$ cat src/rtl/hamming_pkg.sv
// Shared SECDED Hamming helpers: sizing, encode/extract, decode result type.
// Pure functions and types only; no clocked logic, no flow control.
package hamming_pkg;

    localparam int MAX_W = 64;
    localparam int MAX_P = 8;
    localparam int MAX_N = MAX_W + MAX_P + 1;

    localparam int POS_OVERALL = 0;
    localparam int POS_D0      = 3;

    typedef struct packed {
        logic [MAX_W-1:0] data;
        logic [MAX_P-1:0] syndrome;
        logic             sec;
        logic             ded;
    } dec_res_t;

    function automatic int calc_p(input int width);
        int p;
        p = 1;
        while ((1 << p) < width + p + 1) p++;
        return p;
    endfunction

    function automatic logic is_pow2(input int pos);
        return (pos & (pos - 1)) == 0;
    endfunction

    // Data bits fill the non-power-of-two positions from 3 upward, LSB first.
    function automatic logic [MAX_N-1:0] encode(input logic [MAX_W-1:0] data, input int width);
        logic [MAX_N-1:0] cw;
        logic             par;
        int               n;
        int               di;
        n  = width + calc_p(width) + 1;
        cw = '0;
        di = 0;
        for (int pos = POS_D0; pos < MAX_N; pos++) begin
            if (pos < n && !is_pow2(pos)) begin
                cw[pos] = data[di];
                di++;
            end
        end
        for (int k = 0; k < MAX_P; k++) begin
            if ((1 << k) < n) begin
                par = 1'b0;
                for (int pos = 1; pos < MAX_N; pos++)
                    if (pos < n && (pos & (1 << k)) != 0) par = par ^ cw[pos];
                cw[1 << k] = par;
            end
        end
        cw[POS_OVERALL] = ^cw;
        return cw;
    endfunction

    function automatic logic [MAX_W-1:0] extract(input logic [MAX_N-1:0] cw, input int width);
        logic [MAX_W-1:0] data;
        int               n;
        int               di;
        n    = width + calc_p(width) + 1;
        data = '0;
        di   = 0;
        for (int pos = POS_D0; pos < MAX_N; pos++) begin
            if (pos < n && !is_pow2(pos)) begin
                data[di] = cw[pos];
                di++;
            end
        end
        return data;
    endfunction

endpackage

$ cat src/rtl/hamming_secded_dec.sv
// Combinational SECDED decoder: codeword in, corrected data plus error class out.
// Zero latency; no handshake, output follows input.
module hamming_secded_dec
    import hamming_pkg::*;
#(
    parameter  int WIDTH = 16,
    localparam int P     = calc_p(WIDTH),
    localparam int N     = WIDTH + P + 1
) (
    input  logic [N-1:0] cw,
    output dec_res_t     res
);

    logic [P-1:0]     syn;
    logic             overall;
    logic             in_range;
    logic [N-1:0]     flip;
    logic [MAX_N-1:0] fixed_ext;

    always_comb begin
        syn = '0;
        for (int pos = 1; pos < N; pos++)
            if (cw[pos]) syn = syn ^ pos[P-1:0];
        overall  = ^cw;
        // An odd-parity word pointing past the codeword is a multi-bit error.
        in_range = (int'(syn) < N);
        flip     = '0;
        if (overall && in_range) flip[syn] = 1'b1;
        fixed_ext         = '0;
        fixed_ext[N-1:0]  = cw ^ flip;
        res               = '0;
        res.data          = extract(fixed_ext, WIDTH);
        res.syndrome[P-1:0] = syn;
        res.sec           = overall && in_range;
        res.ded           = (!overall && syn != '0) || (overall && !in_range);
    end

endmodule

$ cat src/rtl/hamming_secded_counter.sv
// Up-counter stored only as a SECDED codeword, scrubbed every cycle, with fault injection.
// Count visible same cycle; error flags one edge after the corrupt word; no backpressure.
module hamming_secded_counter
    import hamming_pkg::*;
#(
    parameter  int WIDTH = 16,
    parameter  int CNT_W = 8,
    localparam int P     = calc_p(WIDTH),
    localparam int N     = WIDTH + P + 1,
    localparam int EPW   = $clog2(N)
) (
    input  logic             clk,
    input  logic             rst,
    input  logic             enable,
    input  logic             load,
    input  logic [WIDTH-1:0] load_val,
    input  logic             err_clr,
    input  logic             inj_en,
    input  logic [N-1:0]     inj_mask,
    output logic [WIDTH-1:0] counter,
    output logic             sec_err,
    output logic [EPW-1:0]   err_pos,
    output logic             ded_err,
    output logic [CNT_W-1:0] corr_cnt
);

    logic [N-1:0]       cw_q;
    logic [N-1:0]       cw_wr;
    dec_res_t           dec;
    logic [WIDTH-1:0]   d;
    logic [MAX_W-1:0]   enc_in;
    logic [MAX_N-1:0]   enc_full;
    logic               unused_bits;

    hamming_secded_dec #(.WIDTH(WIDTH)) u_dec (
        .cw  (cw_q),
        .res (dec)
    );

    assign d       = dec.data[WIDTH-1:0];
    assign counter = d;

    always_comb begin
        enc_in = '0;
        if (load)
            enc_in[WIDTH-1:0] = load_val;
        else if (enable)
            enc_in[WIDTH-1:0] = d + 1'b1;
        else
            enc_in[WIDTH-1:0] = d;
        enc_full = encode(enc_in, WIDTH);
        // An uncorrectable word is frozen for diagnosis until a load replaces it.
        if (!load && dec.ded)
            cw_wr = cw_q;
        else
            cw_wr = enc_full[N-1:0];
        if (inj_en)
            cw_wr = cw_wr ^ inj_mask;
    end

    always_ff @(posedge clk or negedge rst) begin
        if (!rst) begin
            cw_q     <= '0;
            sec_err  <= 1'b0;
            err_pos  <= '0;
            ded_err  <= 1'b0;
            corr_cnt <= '0;
        end else begin
            cw_q    <= cw_wr;
            sec_err <= dec.sec;
            if (dec.sec)
                err_pos <= dec.syndrome[EPW-1:0];
            // A load discards the bad word, so it does not re-arm the sticky flag.
            if (dec.ded && !load)
                ded_err <= 1'b1;
            else if (err_clr)
                ded_err <= 1'b0;
            if (err_clr)
                corr_cnt <= dec.sec ? CNT_W'(1) : '0;
            else if (dec.sec && corr_cnt != '1)
                corr_cnt <= corr_cnt + 1'b1;
        end
    end

    assign unused_bits = ^{dec.data[MAX_W-1:WIDTH], dec.syndrome[MAX_P-1:EPW], enc_full[MAX_N-1:N]};

endmodule

$ cat config.mk
export PLATFORM = asap7
export DESIGN_NAME = hamming_secded_counter
export DESIGN_NICKNAME = d
export VERILOG_FILES = /design/src/rtl/hamming_pkg.sv /design/src/rtl/hamming_secded_dec.sv /design/src/rtl/hamming_secded_counter.sv
export SDC_FILE = /design/constraint.sdc
export NUM_CORES = 1
export LEC_CHECK = 0
export BUFFER_PORTS_ARGS = -buffer_cell BUFx2_ASAP7_75t_R
export CAP_MARGIN = 0
export CORE_AREA = 0.5 0.5 12.4 12.6
export CORNER = WC
export CTS_BUF_LIST = BUFx4_ASAP7_75t_R BUFx8_ASAP7_75t_R
export DETAILED_ROUTE_END_ITERATION = 16
export DIE_AREA = 0 0 12.9 13.1
export PLACE_DENSITY_LB_ADDON = 0.1
export SYNTH_ARGS = -nofsm -noshare
export SYNTH_HDL_FRONTEND = slang
export SYNTH_SLANG_ARGS = --single-unit
$ cat constraint.sdc
# times in ps, capacitances in fF
create_clock -name clk -period 1930 [get_ports clk]
set_clock_uncertainty 15 [all_clocks]
set_input_delay 96.5 -clock clk [delete_from_list [all_inputs] [get_ports clk]]
set_output_delay 96.5 -clock clk [all_outputs]
set_load 1 [all_outputs]
-- Yosys cells after proc, flatten, opt, wreduce, memory -nomap -nowiden
Cells that the tools add are included.
- bits in registers: 37
- input port bits: 44
- output and inout port bits: 31
- word-level logic and storage cells: 116
- add/subtract/negate cells: 2
- magnitude comparators: 3
- equality and inequality tests: 1
- muxes and demuxes: 33
- bitwise logic cells: 57
- reductions and logical operators: 15
- operators with widths (cell ; count):
    parity 73 bit ; 1
    2-to-1 mux 22 bit ; 3
    XOR 22 bit ; 2
    XOR 1 bit ; 35
    2-to-1 mux 16 bit ; 2
    2-to-1 mux 4 bit ; 8
    2-to-1 mux 5 bit ; 6
    parity 22 bit ; 1
    NOT 2 bit ; 9
    NOT 3 bit ; 6
    adder 16 x 1 -> 16 bit, second input constant ; 1
    2-to-1 mux 8 bit ; 2
    2-to-1 mux 3 bit ; 4
    adder 8 x 1 -> 8 bit, second input constant ; 1
    inequality test 8 bit, second input constant ; 1
    logical AND 1 bit ; 6
    less-than comparator 5 x 6 -> 1 bit, second input constant ; 1
    demux 1 bit (select 5 bit) ; 1
    >= comparator 5 x 1 -> 1 bit, second input constant ; 1
    less-than comparator 5 bit, second input constant ; 1
    2-to-1 mux 1 bit ; 5
    nonzero test 5 bit ; 1
    2-to-1 mux 2 bit ; 2
    NOT 1 bit, first input constant ; 4
    4 further kinds ; 7

-- Depth between registers and ports, before layout
Gate-level depths: netlist (run 1).
- depth after elaboration: 59
- mapped depth: 19
- gate-level depth less buffers: 17

-- By module
From an unflattened synthesis (run 1), not the netlist that was laid out.
- cells, all modules: 469
- area, all modules: 60.317 sq um
- by module, submodules not included (module ; times used ; cells each ; area each (sq um) ; sequential area each (sq um)):
    hamming_secded_counter ; 1 ; 328 ; 44.002 ; 14.026
    hamming_secded_dec ; 1 ; 141 ; 16.315 ; 0.000

-- Worst setup path before layout (run 1)
OpenSTA, ideal clock, no wires.
- kind: reg2reg
- from: reg cw_q[5]
- to: reg cw_q[1]
- library setup time: 34.1 ps
- arrival: 977.5 ps
- data required time: 1880.9 ps
- slack: 903.4 ps
- cell stages (with the launch flop): 17
- path buffers: 0
- clock period less this slack: 1026.6 ps
- path through: DFFASRHQNx1 -> XNOR2x2 -> XOR2x2 -> XNOR2x1 -> XOR2x2 -> OR4x1 -> OAI21x1 -> AND5x2 -> AND5x2 -> AND4x1 -> AO211x2 -> XNOR2x2 -> XNOR2x2 -> XNOR2x1 -> XNOR2x2 -> AO21x1 -> XNOR2x2
- longest elaborated chain between the ends: 46
- elaborated cells between the ends (all ways): 61
- classes of those cells: 1 x add/sub; 3 x order compare; 24 x mux; 23 x bitwise; 10 x reduce/logical
- RTL lines (what ; line ; RTL):
    from (decl) ; hamming_secded_counter.sv:27 ; logic [N-1:0] cw_q;
    from (signal assigned) ; hamming_secded_counter.sv:69 ; cw_q <= cw_wr;
    2-to-1 mux 3 bit ; hamming_secded_dec.sv:23 ; if (cw[pos]) syn = syn ^ pos[P-1:0];
    2-to-1 mux 3 bit or NOT 2 bit (tied branches) ; - ;
    NOT 3 bit (no source line) or 2-to-1 mux 3 bit (tied branches) ; - ;
    2-to-1 mux 3 bit or NOT 3 bit (tied branches) ; - ;
    2-to-1 mux 4 bit or 2-to-1 mux 3 bit (tied branches) ; hamming_secded_dec.sv:23 ;
    NOT 2 bit (no source line) or 2-to-1 mux 4 bit (tied branches) ; - ;
    2-to-1 mux 4 bit (2 in series) ; hamming_secded_dec.sv:23 ;
    NOT 3 bit (no source line) or 2-to-1 mux 4 bit (tied branches) ; - ;
    [... 22 more ...] ; - ;
    adder 16 x 1 -> 16 bit ; hamming_secded_counter.sv:48 ; enc_in[WIDTH-1:0] = d + 1'b1;
    2-to-1 mux 16 bit ; hamming_secded_counter.sv:47 ; else if (enable)
    2-to-1 mux 16 bit ; hamming_secded_counter.sv:45 ; if (load)
    XOR 1 bit (9 in series) ; hamming_pkg.sv:49 ; if (pos < n && (pos & (1 << k)) != 0) par = par ^ cw[pos];
    2-to-1 mux 22 bit * ; hamming_secded_counter.sv:53 ; if (!load && dec.ded)
    XOR 22 bit ; hamming_secded_counter.sv:58 ; cw_wr = cw_wr ^ inj_mask;
    2-to-1 mux 22 bit * ; hamming_secded_counter.sv:57 ; if (inj_en)
    net cw_wr[1] ; hamming_secded_counter.sv:28 ; logic [N-1:0] cw_wr;
Mark *: on every way through the listed nets, which the timed path passes. The rest lies on a longest branch.
A chain may end at the register's enable or synchronous reset.

-- Worst setup path in the final report (run 1)
- from: reg cw_q[6]
- to: reg cw_q[1]
- longest elaborated chain between the ends: 44
- elaborated cells between the ends (all ways): 59
- classes of those cells: 1 x add/sub; 3 x order compare; 23 x mux; 22 x bitwise; 10 x reduce/logical
- RTL lines (what ; line):
    2-to-1 mux 3 bit ; hamming_secded_dec.sv:23
    NOT 3 bit (no source line) ; -
    2-to-1 mux 3 bit ; hamming_secded_dec.sv:23
    2-to-1 mux 4 bit (2 in series) ; hamming_secded_dec.sv:23
    NOT 2 bit (no source line) or 2-to-1 mux 4 bit (tied branches) ; -
    2-to-1 mux 4 bit ; hamming_secded_dec.sv:23
    NOT 3 bit (no source line) or NOT 2 bit (tied branches) ; -
    2-to-1 mux 4 bit ; hamming_secded_dec.sv:23
    [... 20 more ...] ; -
    adder 16 x 1 -> 16 bit ; hamming_secded_counter.sv:48
    2-to-1 mux 16 bit ; hamming_secded_counter.sv:47
    2-to-1 mux 16 bit ; hamming_secded_counter.sv:45
    XOR 1 bit (9 in series) ; hamming_pkg.sv:49
    2-to-1 mux 22 bit * ; hamming_secded_counter.sv:53
    XOR 22 bit ; hamming_secded_counter.sv:58
    2-to-1 mux 22 bit * ; hamming_secded_counter.sv:57
    net cw_wr[1] ; hamming_secded_counter.sv:28
Marked as above.

==> metrics.csv, run 1 <==
metric,value,unit
synth_top_area_share,23.3,%
max-clock-path-buffers,2,
cap_violations,0,
end_kind,flip-flop,
crit_family,XOR/XNOR gates,
wl_m2,564,um
drive_gt1_share,51.9,%
routed-via-count,4335,
dieHeight,13.1,um
cts_tree,built,
initial_core_util,44.2,%
grt_pass1_wl,2.10,mm
synth-simple-area-share,24.6,%
critPathKind,reg -> reg,
synth_compound_area_share,14.2,%
cts_buffers,5,
worstMarginPinSlew,230,ps
crit_buf_inv,0,
slew_violations,0,
synth_adder_area_share,0,%
post-place-ws,827,ps
ys_types,34,
wl_m4,88,um
area_delta_synth_final,13.1,%
clkTransAtPathRegs,39,ps
synth_xor_area_share,32.6,%
synth.area.top_cells,"XNOR2x2 (23%), DFFASRHQNx1 (23%), XOR2x2 (5.9%)",
insertion_delay,84,ps
core_area,140,um^2
syn_avg_cell_area,0.133,um^2
slowest_stage,DFFASRHQNx1,
dieWidth,12.9,um
overflow,0,
critPathRequiredTime,1971,ps
antenna_cells,0,
crit_path_cell_trace,XNOR2x2 -> XNOR2x1 -> XNOR2x1 -> XNOR2x1 -> OR4x1 -> OAI21x1 -> AND5x2 -> AND5x2 -> AND4x1 -> AO211x2 -> XNOR2x2 -> XNOR2x2 -> XNOR2x1 -> XNOR2x2 -> AO21x1 -> XNOR2x2,
std_cell_rows,44,
ioPinCount,75,
m3_length,686,um
grt_pass1_vias,4060,
tns,0,ps
finalNetCount,598,
synth_top_cell_by_area,XNOR2x2,
drt_iter0_markers,49,
cp.arrival,1155,ps
max_freq,898,MHz
drcViolationCount,0,
period_minus_slack,1114,ps
fin_ws,816,ps
rsz0062_at_grt,false,
gp_congestion,0.583,
cpPeakStageDelay,132,ps
postRouteAntennaNets,0,
slew-limit-headroom,28.1,%
outcome,"finished, final reports clean",
syn_area,62.1,um^2
finalCritPeriodShare,57.7,%
io_buffers,74,
routedWlPerCell,2.15,um
path_common_cell,XNOR2x2,
htree_levels,2,
cts-root-buf,BUFx4,
die-area,169,um^2
wl,1.38,mm
hold_violations,0,
crit_path_max_fanout,9,
grt_max_degree,34,
yosys_warnings,1,
synth_seq_area_share,22.6,%
dr.pass1.iters,4,
ys_seq_elements,37,
cts_num_sinks,37,
critPathLaunchType,flip-flop,
grt_util_all_layers,10.3,%
synth_comb_area_leader,XOR/XNOR gates,
synthCells,467,
finalSetupViolCount,0,
vias_per_cell,6.74,
cts-resized-gates,0,
hp-class,in -> reg,
hpwlAfterDp,1.10,mm
layout by cell type, fill, tap and decap left out:
cell type    count
OR2x2           13
BUFx2           77
NAND2x1         36
INVx2            1
DFFASRHQNx1     37
AND5x2           2
AOI221x1         1
INVx1           28
OA211x2          8
AND4x1           7
AO211x2          2
XNOR2x1         11
OA21x2          24
AND3x1          18
INVx4            1
OR5x1            2
OAI21x1          9
AO32x1           1
TIEHIx1         37
NOR2x1          17
OA31x2           1
NOR2x2           1
OR3x1           10
XOR2x2          23
AOI21x1          4
NAND3x1          1
BUFx4            5
AO22x1           2
XNOR2x2         90
INVx5            1
NOR3x1           5
INVx3            1
AND2x2          38
AO21x1          30
OR4x1            4
XOR2x1           1
AND5x1           6
worst reg2reg max path, stage by stage, from the launching register on:
cell         delay (ps)
DFFASRHQNx1         132
XNOR2x2              76
XNOR2x1              44
XNOR2x1              65
XNOR2x1              56
OR4x1                80
OAI21x1              35
AND5x2               90
AND5x2               93
AND4x1               56
AO211x2              48
XNOR2x2              59
XNOR2x2              47
XNOR2x1              34
XNOR2x2              72
AO21x1               39
XNOR2x2              44
sequential cells by signal, summed over array words and instances, names as in the netlist:
name,cells
corr_cnt,8
sec_err,1
ded_err,1
err_pos,5
cw_q,22
Yosys cell counts:
master,n
AND2x2,38
AND3x1,18
AND4x1,7
AND5x1,6
AND5x2,2
AO211x2,2
AO21x1,30
AO22x1,2
AO32x1,1
AOI21x1,4
AOI221x1,1
BUFx2,32
BUFx3,1
DFFASRHQNx1,37
INVx1,28
INVx2,1
NAND2x1,36
NAND3x1,1
NOR2x1,17
NOR2x2,1
NOR3x1,5
OA211x2,8
OA21x2,24
OA31x2,1
OAI21x1,9
OR2x2,13
OR3x1,10
OR4x1,4
OR5x1,2
TIEHIx1,1
XNOR2x1,11
XNOR2x2,90
XOR2x1,1
XOR2x2,23
metal layers:
metal | global-route usage, % | part of all wire, % | vias to the layer above
M1 | - | - | 1644
M2 | 23.3 | 41 | 2407
M3 | 21.7 | 50 | 233
M4 | 2.29 | 6.4 | 51
M5 | 2.48 | 3.0 | 0
M6 | 0 | 0 | 0
M7 | 0 | 0 | -
through the flow:
| stage | std cells | hold slack (ps) | util [%] | area [um^2] |
|---|---|---|---|---|
| after floorplan | 503 | 53.3 | - | 63.7 |
| after global placement | 634 | 75.0 | 49.4 | 69.3 |
| after detailed placement | 634 | 76.7 | 49.4 | 69.3 |
| after CTS | 643 | 7.37 | 50.0 | 70.2 |
| after global routing | 643 | 8.11 | 50.0 | 70.2 |
| final | 643 | 10.4 | 50.0 | 70.2 |
final timing paths:
| check | startpoint | to | slack (ps) | cells after the start |
|---|---|---|---|---|
| worst max-delay path | cw_q[6]$_DFF_PN0_ | cw_q[1]$_DFF_PN0_ | 816 | 16 |
| worst max register to register | cw_q[6]$_DFF_PN0_ | cw_q[1]$_DFF_PN0_ | 816 | 16 |
| min in group asynchronous | rst | err_pos[3]$_DFFE_PN0P_ | 19 | 2 |
| max in group asynchronous | rst | cw_q[4]$_DFF_PN0_ | 1727 | 3 |
| worst min register to register | corr_cnt[7]$_DFFE_PN0P_ | corr_cnt[7]$_DFFE_PN0P_ | 78 | 1 |
| worst min-delay path | err_clr | corr_cnt[7]$_DFFE_PN0P_ | 10 | 2 |
what timing repair did:
action | 4_1_cts | 5_1_grt
setup buffers | 0 | 0
hold endpoints to repair | 10 | 0
hold buffers | 1 | 0
layout make-up:
class | count | area (um^2)
fillers | 796 | 70.3
multi-input cells | 367 | 44.3
flip-flops and latches | 37 | 14.0
repair buffers | 77 | 5.61
well taps | 88 | 2.57
tie cells | 37 | 1.62
inverters | 29 | 1.28
clock buffers | 5 | 0.510
clock inverters | 3 | 0.262
kinds of logic (layout without fill, tap and decap cells):
logic type	count (synthesis)	in the layout
simple gates	160	160
buf+inv	62	114
other cells	1	37
flops	37	37
compound gates	82	82
xor+xnor	125	125
Power of run 1 is left out: the tool's default activity adds up to more than one toggle a clock period on the data nets, which glitch-free logic cannot reach.
==> run 2, diff against run 1 <==
clock period = 1005 ps   (was 1930 ps; I/O delays follow)
==> metrics.csv, run 2 (same netlist as run 1, synthesis figures left out) <==
metric,value,unit
grt_max_degree,34,
routedWlPerCell,1.93,um
hold_ws,10.5,ps
cts_num_sinks,37,
path_common_cell,XNOR2x2,
crit_path_max_fanout,8,
drive_gt1_share,60.7,%
postLayoutCoreUtil,56.2,%
dpl.cell_count,716,
insertion_delay,86,ps
drcViolationCount,0,
critPathKind,reg -> reg,
crit_cells,16,
outcome,"complete, but fails checks",
slowest_stage,DFFASRHQNx1,
period_minus_slack,1019,ps
drt_iter0_markers,85,
tns,-24.9,ps
antenna_cells,0,
largest-register,cw_q,
finalSetupViolCount,2,
initial_core_util,44.2,%
violations,negative setup slack,
hp-class,in -> reg,
slew-limit-headroom,29.2,%
worstMarginPinSlew,227,ps
area_delta_synth_final,27.1,%
end_kind,flip-flop,
cts_buffers,5,
cap_violations,0,
final_cell_mix,"BUFx2 (176), XNOR2x2 (90), AND2x2 (38), DFFASRHQNx1 (37), TIEHIx1 (37)",
gp_congestion,0.605,
grt_pass1_wl,2.22,mm
cts-root-buf,BUFx4,
critPathRequiredTime,1048,ps
dieWidth,12.9,um
postRouteAntennaNets,0,
rsz0062_at_grt,true,
reg2reg_depth,16,
fin_ws,-13.9,ps
nFillCells,834,
critPathLaunchType,flip-flop,
ioPinCount,75,
finalCritPeriodShare,101,%
finalNetCount,710,
dieHeight,13.1,um
cp.arrival,1062,ps
dr.pass1.iters,3,
layout_commonest_cell,BUFx2,
hpwlAfterDp,1.19,mm
vias_per_cell,6.32,
slew_violations,0,
cts_tree,built,
wl,1.46,mm
max-clock-path-buffers,2,
crit_family,XOR/XNOR gates,
overflow,0,
die-area,169,um^2
routed-via-count,4768,
layout.cells.non_filler,755,
core_area,140,um^2
grt_util_all_layers,10.8,%
htree_levels,2,
crit_path_cell_trace,XNOR2x2 -> XNOR2x1 -> XNOR2x2 -> XNOR2x2 -> OR4x1 -> AO21x1 -> XOR2x2 -> AND5x2 -> AND4x1 -> AO211x2 -> XNOR2x2 -> XNOR2x2 -> XNOR2x1 -> XNOR2x2 -> AO21x1 -> XNOR2x2,
io_buffers,74,
hold_violations,0,
hold_depth,3,
clkTransAtPathRegs,41,ps
std_cell_rows,44,
grt_pass1_vias,4448,
max_freq,981,MHz
cpPeakStageDelay,115,ps
reg2reg_slack,-14,ps
crit_buf_inv,0,
largest_reg_flops,22,
top_regs,"cw_q x22, corr_cnt x8, err_pos x5",
-- run 2: final timing paths --
| check | endpoint | from |
|---|---|---|
| hold reg to reg | corr_cnt[7]$_DFFE_PN0P_ | corr_cnt[7]$_DFFE_PN0P_ |
| min in group asynchronous | cw_q[14]$_DFF_PN0_ | rst |
| setup reg to reg | cw_q[1]$_DFF_PN0_ | cw_q[14]$_DFF_PN0_ |
| max in group asynchronous | cw_q[4]$_DFF_PN0_ | rst |
| setup / recovery | cw_q[1]$_DFF_PN0_ | cw_q[14]$_DFF_PN0_ |
| hold / removal | corr_cnt[0]$_DFFE_PN0P_ | err_clr |
-- run 2: what timing repair did --
item	in CTS	in global routing
hold buffers	16	0
pin swaps	10	5
resized for setup	4	2
setup endpoints to repair	4	6
endpoints found under the hold margin	21	0
setup buffers	8	7
-- run 2: metrics by stage --
| stage | area, um^2 | setup slack (ps) |
|---|---|---|
| global route | 78.9 | -27.9 |
| CTS | 78.3 | -5.46 |
| detailed placement | 75.6 | -14.0 |
| global placement | 75.6 | -4.20 |
| finish | 78.9 | -13.9 |
| floorplan | 63.7 | -1.53 |
-- run 2: layout make-up --
cell class | instances | area, um^2 | share of cell area [%]
clock buffer | 5 | 0.510 | 0.647
clock inverter | 3 | 0.262 | 0.333
inverter | 29 | 1.28 | 1.63
multi-input combinational | 367 | 44.5 | 56.4
sequential | 37 | 14.0 | 17.8
tap | 88 | 2.57 | 3.25
tie | 37 | 1.62 | 2.05
timing repair buffer | 189 | 14.1 | 17.9
-- run 2: tightest hold or removal path: stages --
cell    delay [ps]
BUFx2           23
BUFx2           30
OA21x2          36
-- run 2: routing by layer --
metal / vias to the layer above / track usage [%] / routed length, um
M5: 0 / 1.95 / 36
M4: 52 / 2.20 / 92
M3: 229 / 24.3 / 782
M7: - / 0 / 0
M2: 2624 / 23.6 / 548
M6: 0 / 0 / 0
M1: 1863 / - / -
Power of run 2 is left out for the same reason.
==> run 3, diff against run 2 <==
clock period = 873 ps   (was 1005 ps; I/O delays follow)
==> metrics.csv, run 3 (same netlist as run 1, synthesis figures left out) <==
metric,value,unit
outcome,"complete, but fails checks",
violations,negative setup slack,
postLayoutCoreUtil,58.1,%
wl_m4,99,um
end_kind,flip-flop,
dpl.cell_count,743,
post-place-ws,-129,ps
grt_util_all_layers,11.1,%
overflow,0,
hp-class,in -> reg,
core_area,140,um^2
crit_path_max_fanout,8,
htree_levels,2,
cts_num_sinks,37,
io_buffers,74,
antenna_cells,0,
wl,1.46,mm
critPathKind,reg -> reg,
crit_start,cw_q[15]$_DFF_PN0_,
vias_per_cell,6.19,
critPathRequiredTime,916,ps
slew_violations,0,
period_minus_slack,996,ps
grt_pass1_vias,4597,
insertion_delay,85,ps
std_cell_rows,44,
postRouteAntennaNets,0,
routed-via-count,4843,
hold_violations,0,
drive_gt1_share,62.4,%
min_from,inj_mask[2],
largest_reg_flops,22,
clkTransAtPathRegs,39,ps
drt_iter0_markers,51,
finalCritPeriodShare,114,%
dieWidth,12.9,um
max_freq,1000,MHz
critPathLaunchType,flip-flop,
largest-register,cw_q,
layout.cells.non_filler,783,
initial_core_util,44.2,%
dr.pass1.iters,4,
layout_commonest_cell,BUFx2,
hold_ws,5.29,ps
finalSetupViolCount,8,
cts_buffers,5,
dieHeight,13.1,um
area_delta_synth_final,31.4,%
grt_max_degree,30,
wl_m2,568,um
finalNetCount,738,
drcViolationCount,0,
die-area,169,um^2
m3_length,762,um
cts_tree,built,
final_cell_mix,"BUFx2 (194), XNOR2x2 (90), AND2x2 (38), DFFASRHQNx1 (37), TIEHIx1 (37)",
hpwlAfterDp,1.19,mm
gp_congestion,0.568,
cp.arrival,1039,ps
rsz0062_at_grt,true,
grt_pass1_wl,2.28,mm
worstMarginPinSlew,207,ps
top_regs,"cw_q x22, corr_cnt x8, err_pos x5",
slew-limit-headroom,35.4,%
routedWlPerCell,1.86,um
cts-root-buf,BUFx4,
max-clock-path-buffers,2,
cap_violations,0,
ioPinCount,75,
fin_ws,-123,ps
reg2reg_from,cw_q[15]$_DFF_PN0_,
[run 3: per-layer routing]
metal	global-route usage [%]	share of wire, %	vias up
M1	-	-	1922
M2	25.0	39	2631
M3	24.4	52	247
M4	1.81	6.8	43
M5	2.23	1.9	0
M6	0	0	0
M7	0	0	-
[run 3: layout make-up]
type	count	area [um^2]
well taps	88	2.57
multi-input cells	367	44.7
clock inverters	3	0.262
inverters	29	1.28
clock buffers	5	0.510
repair buffers	217	16.6
fillers	778	58.9
tie cells	37	1.62
flip-flops and latches	37	14.0
[run 3: stage by stage]
stage / instance area, um^2 / setup TNS, ps
4_1_cts: 80.9 / -643
6_report: 81.6 / -686
2_1_floorplan: 63.7 / -584
5_1_grt: 81.6 / -836
3_3_place_gp: 77.7 / -641
3_5_place_dp: 77.7 / -691
[run 3: worst max-delay path, stage by stage (launching register included)]
cell	delay, ps
DFFASRHQNx1	111
XNOR2x2	72
XOR2x2	54
XNOR2x1	43
XNOR2x1	41
OR4x1	72
OAI21x1	31
AND5x2	69
AND5x2	69
AND4x1	55
AO211x2	45
XNOR2x2	58
XNOR2x2	46
XNOR2x1	33
XNOR2x2	70
AO21x1	38
XNOR2x2	43
[run 3: timing repair]
action	CTS	global route
hold buffers	16	2
hold endpoints to repair	25	3
pin swaps	23	22
setup buffers	10	4
resized for setup	11	7
endpoints found under the setup margin	8	11
[run 3: worst paths after layout]
| check | slack (ps) | cells past startpoint | end |
|---|---|---|---|
| hold / removal | 5 | 3 | cw_q[2]$_DFF_PN0_ |
| setup reg to reg | -123 | 16 | cw_q[1]$_DFF_PN0_ |
| hold reg to reg | 74 | 1 | corr_cnt[7]$_DFFE_PN0P_ |
| setup / recovery | -123 | 16 | cw_q[1]$_DFF_PN0_ |
| min in group asynchronous | 11 | 4 | err_pos[3]$_DFFE_PN0P_ |
| max in group asynchronous | 742 | 4 | cw_q[9]$_DFF_PN0_ |
Power of run 3 is left out for the same reason.
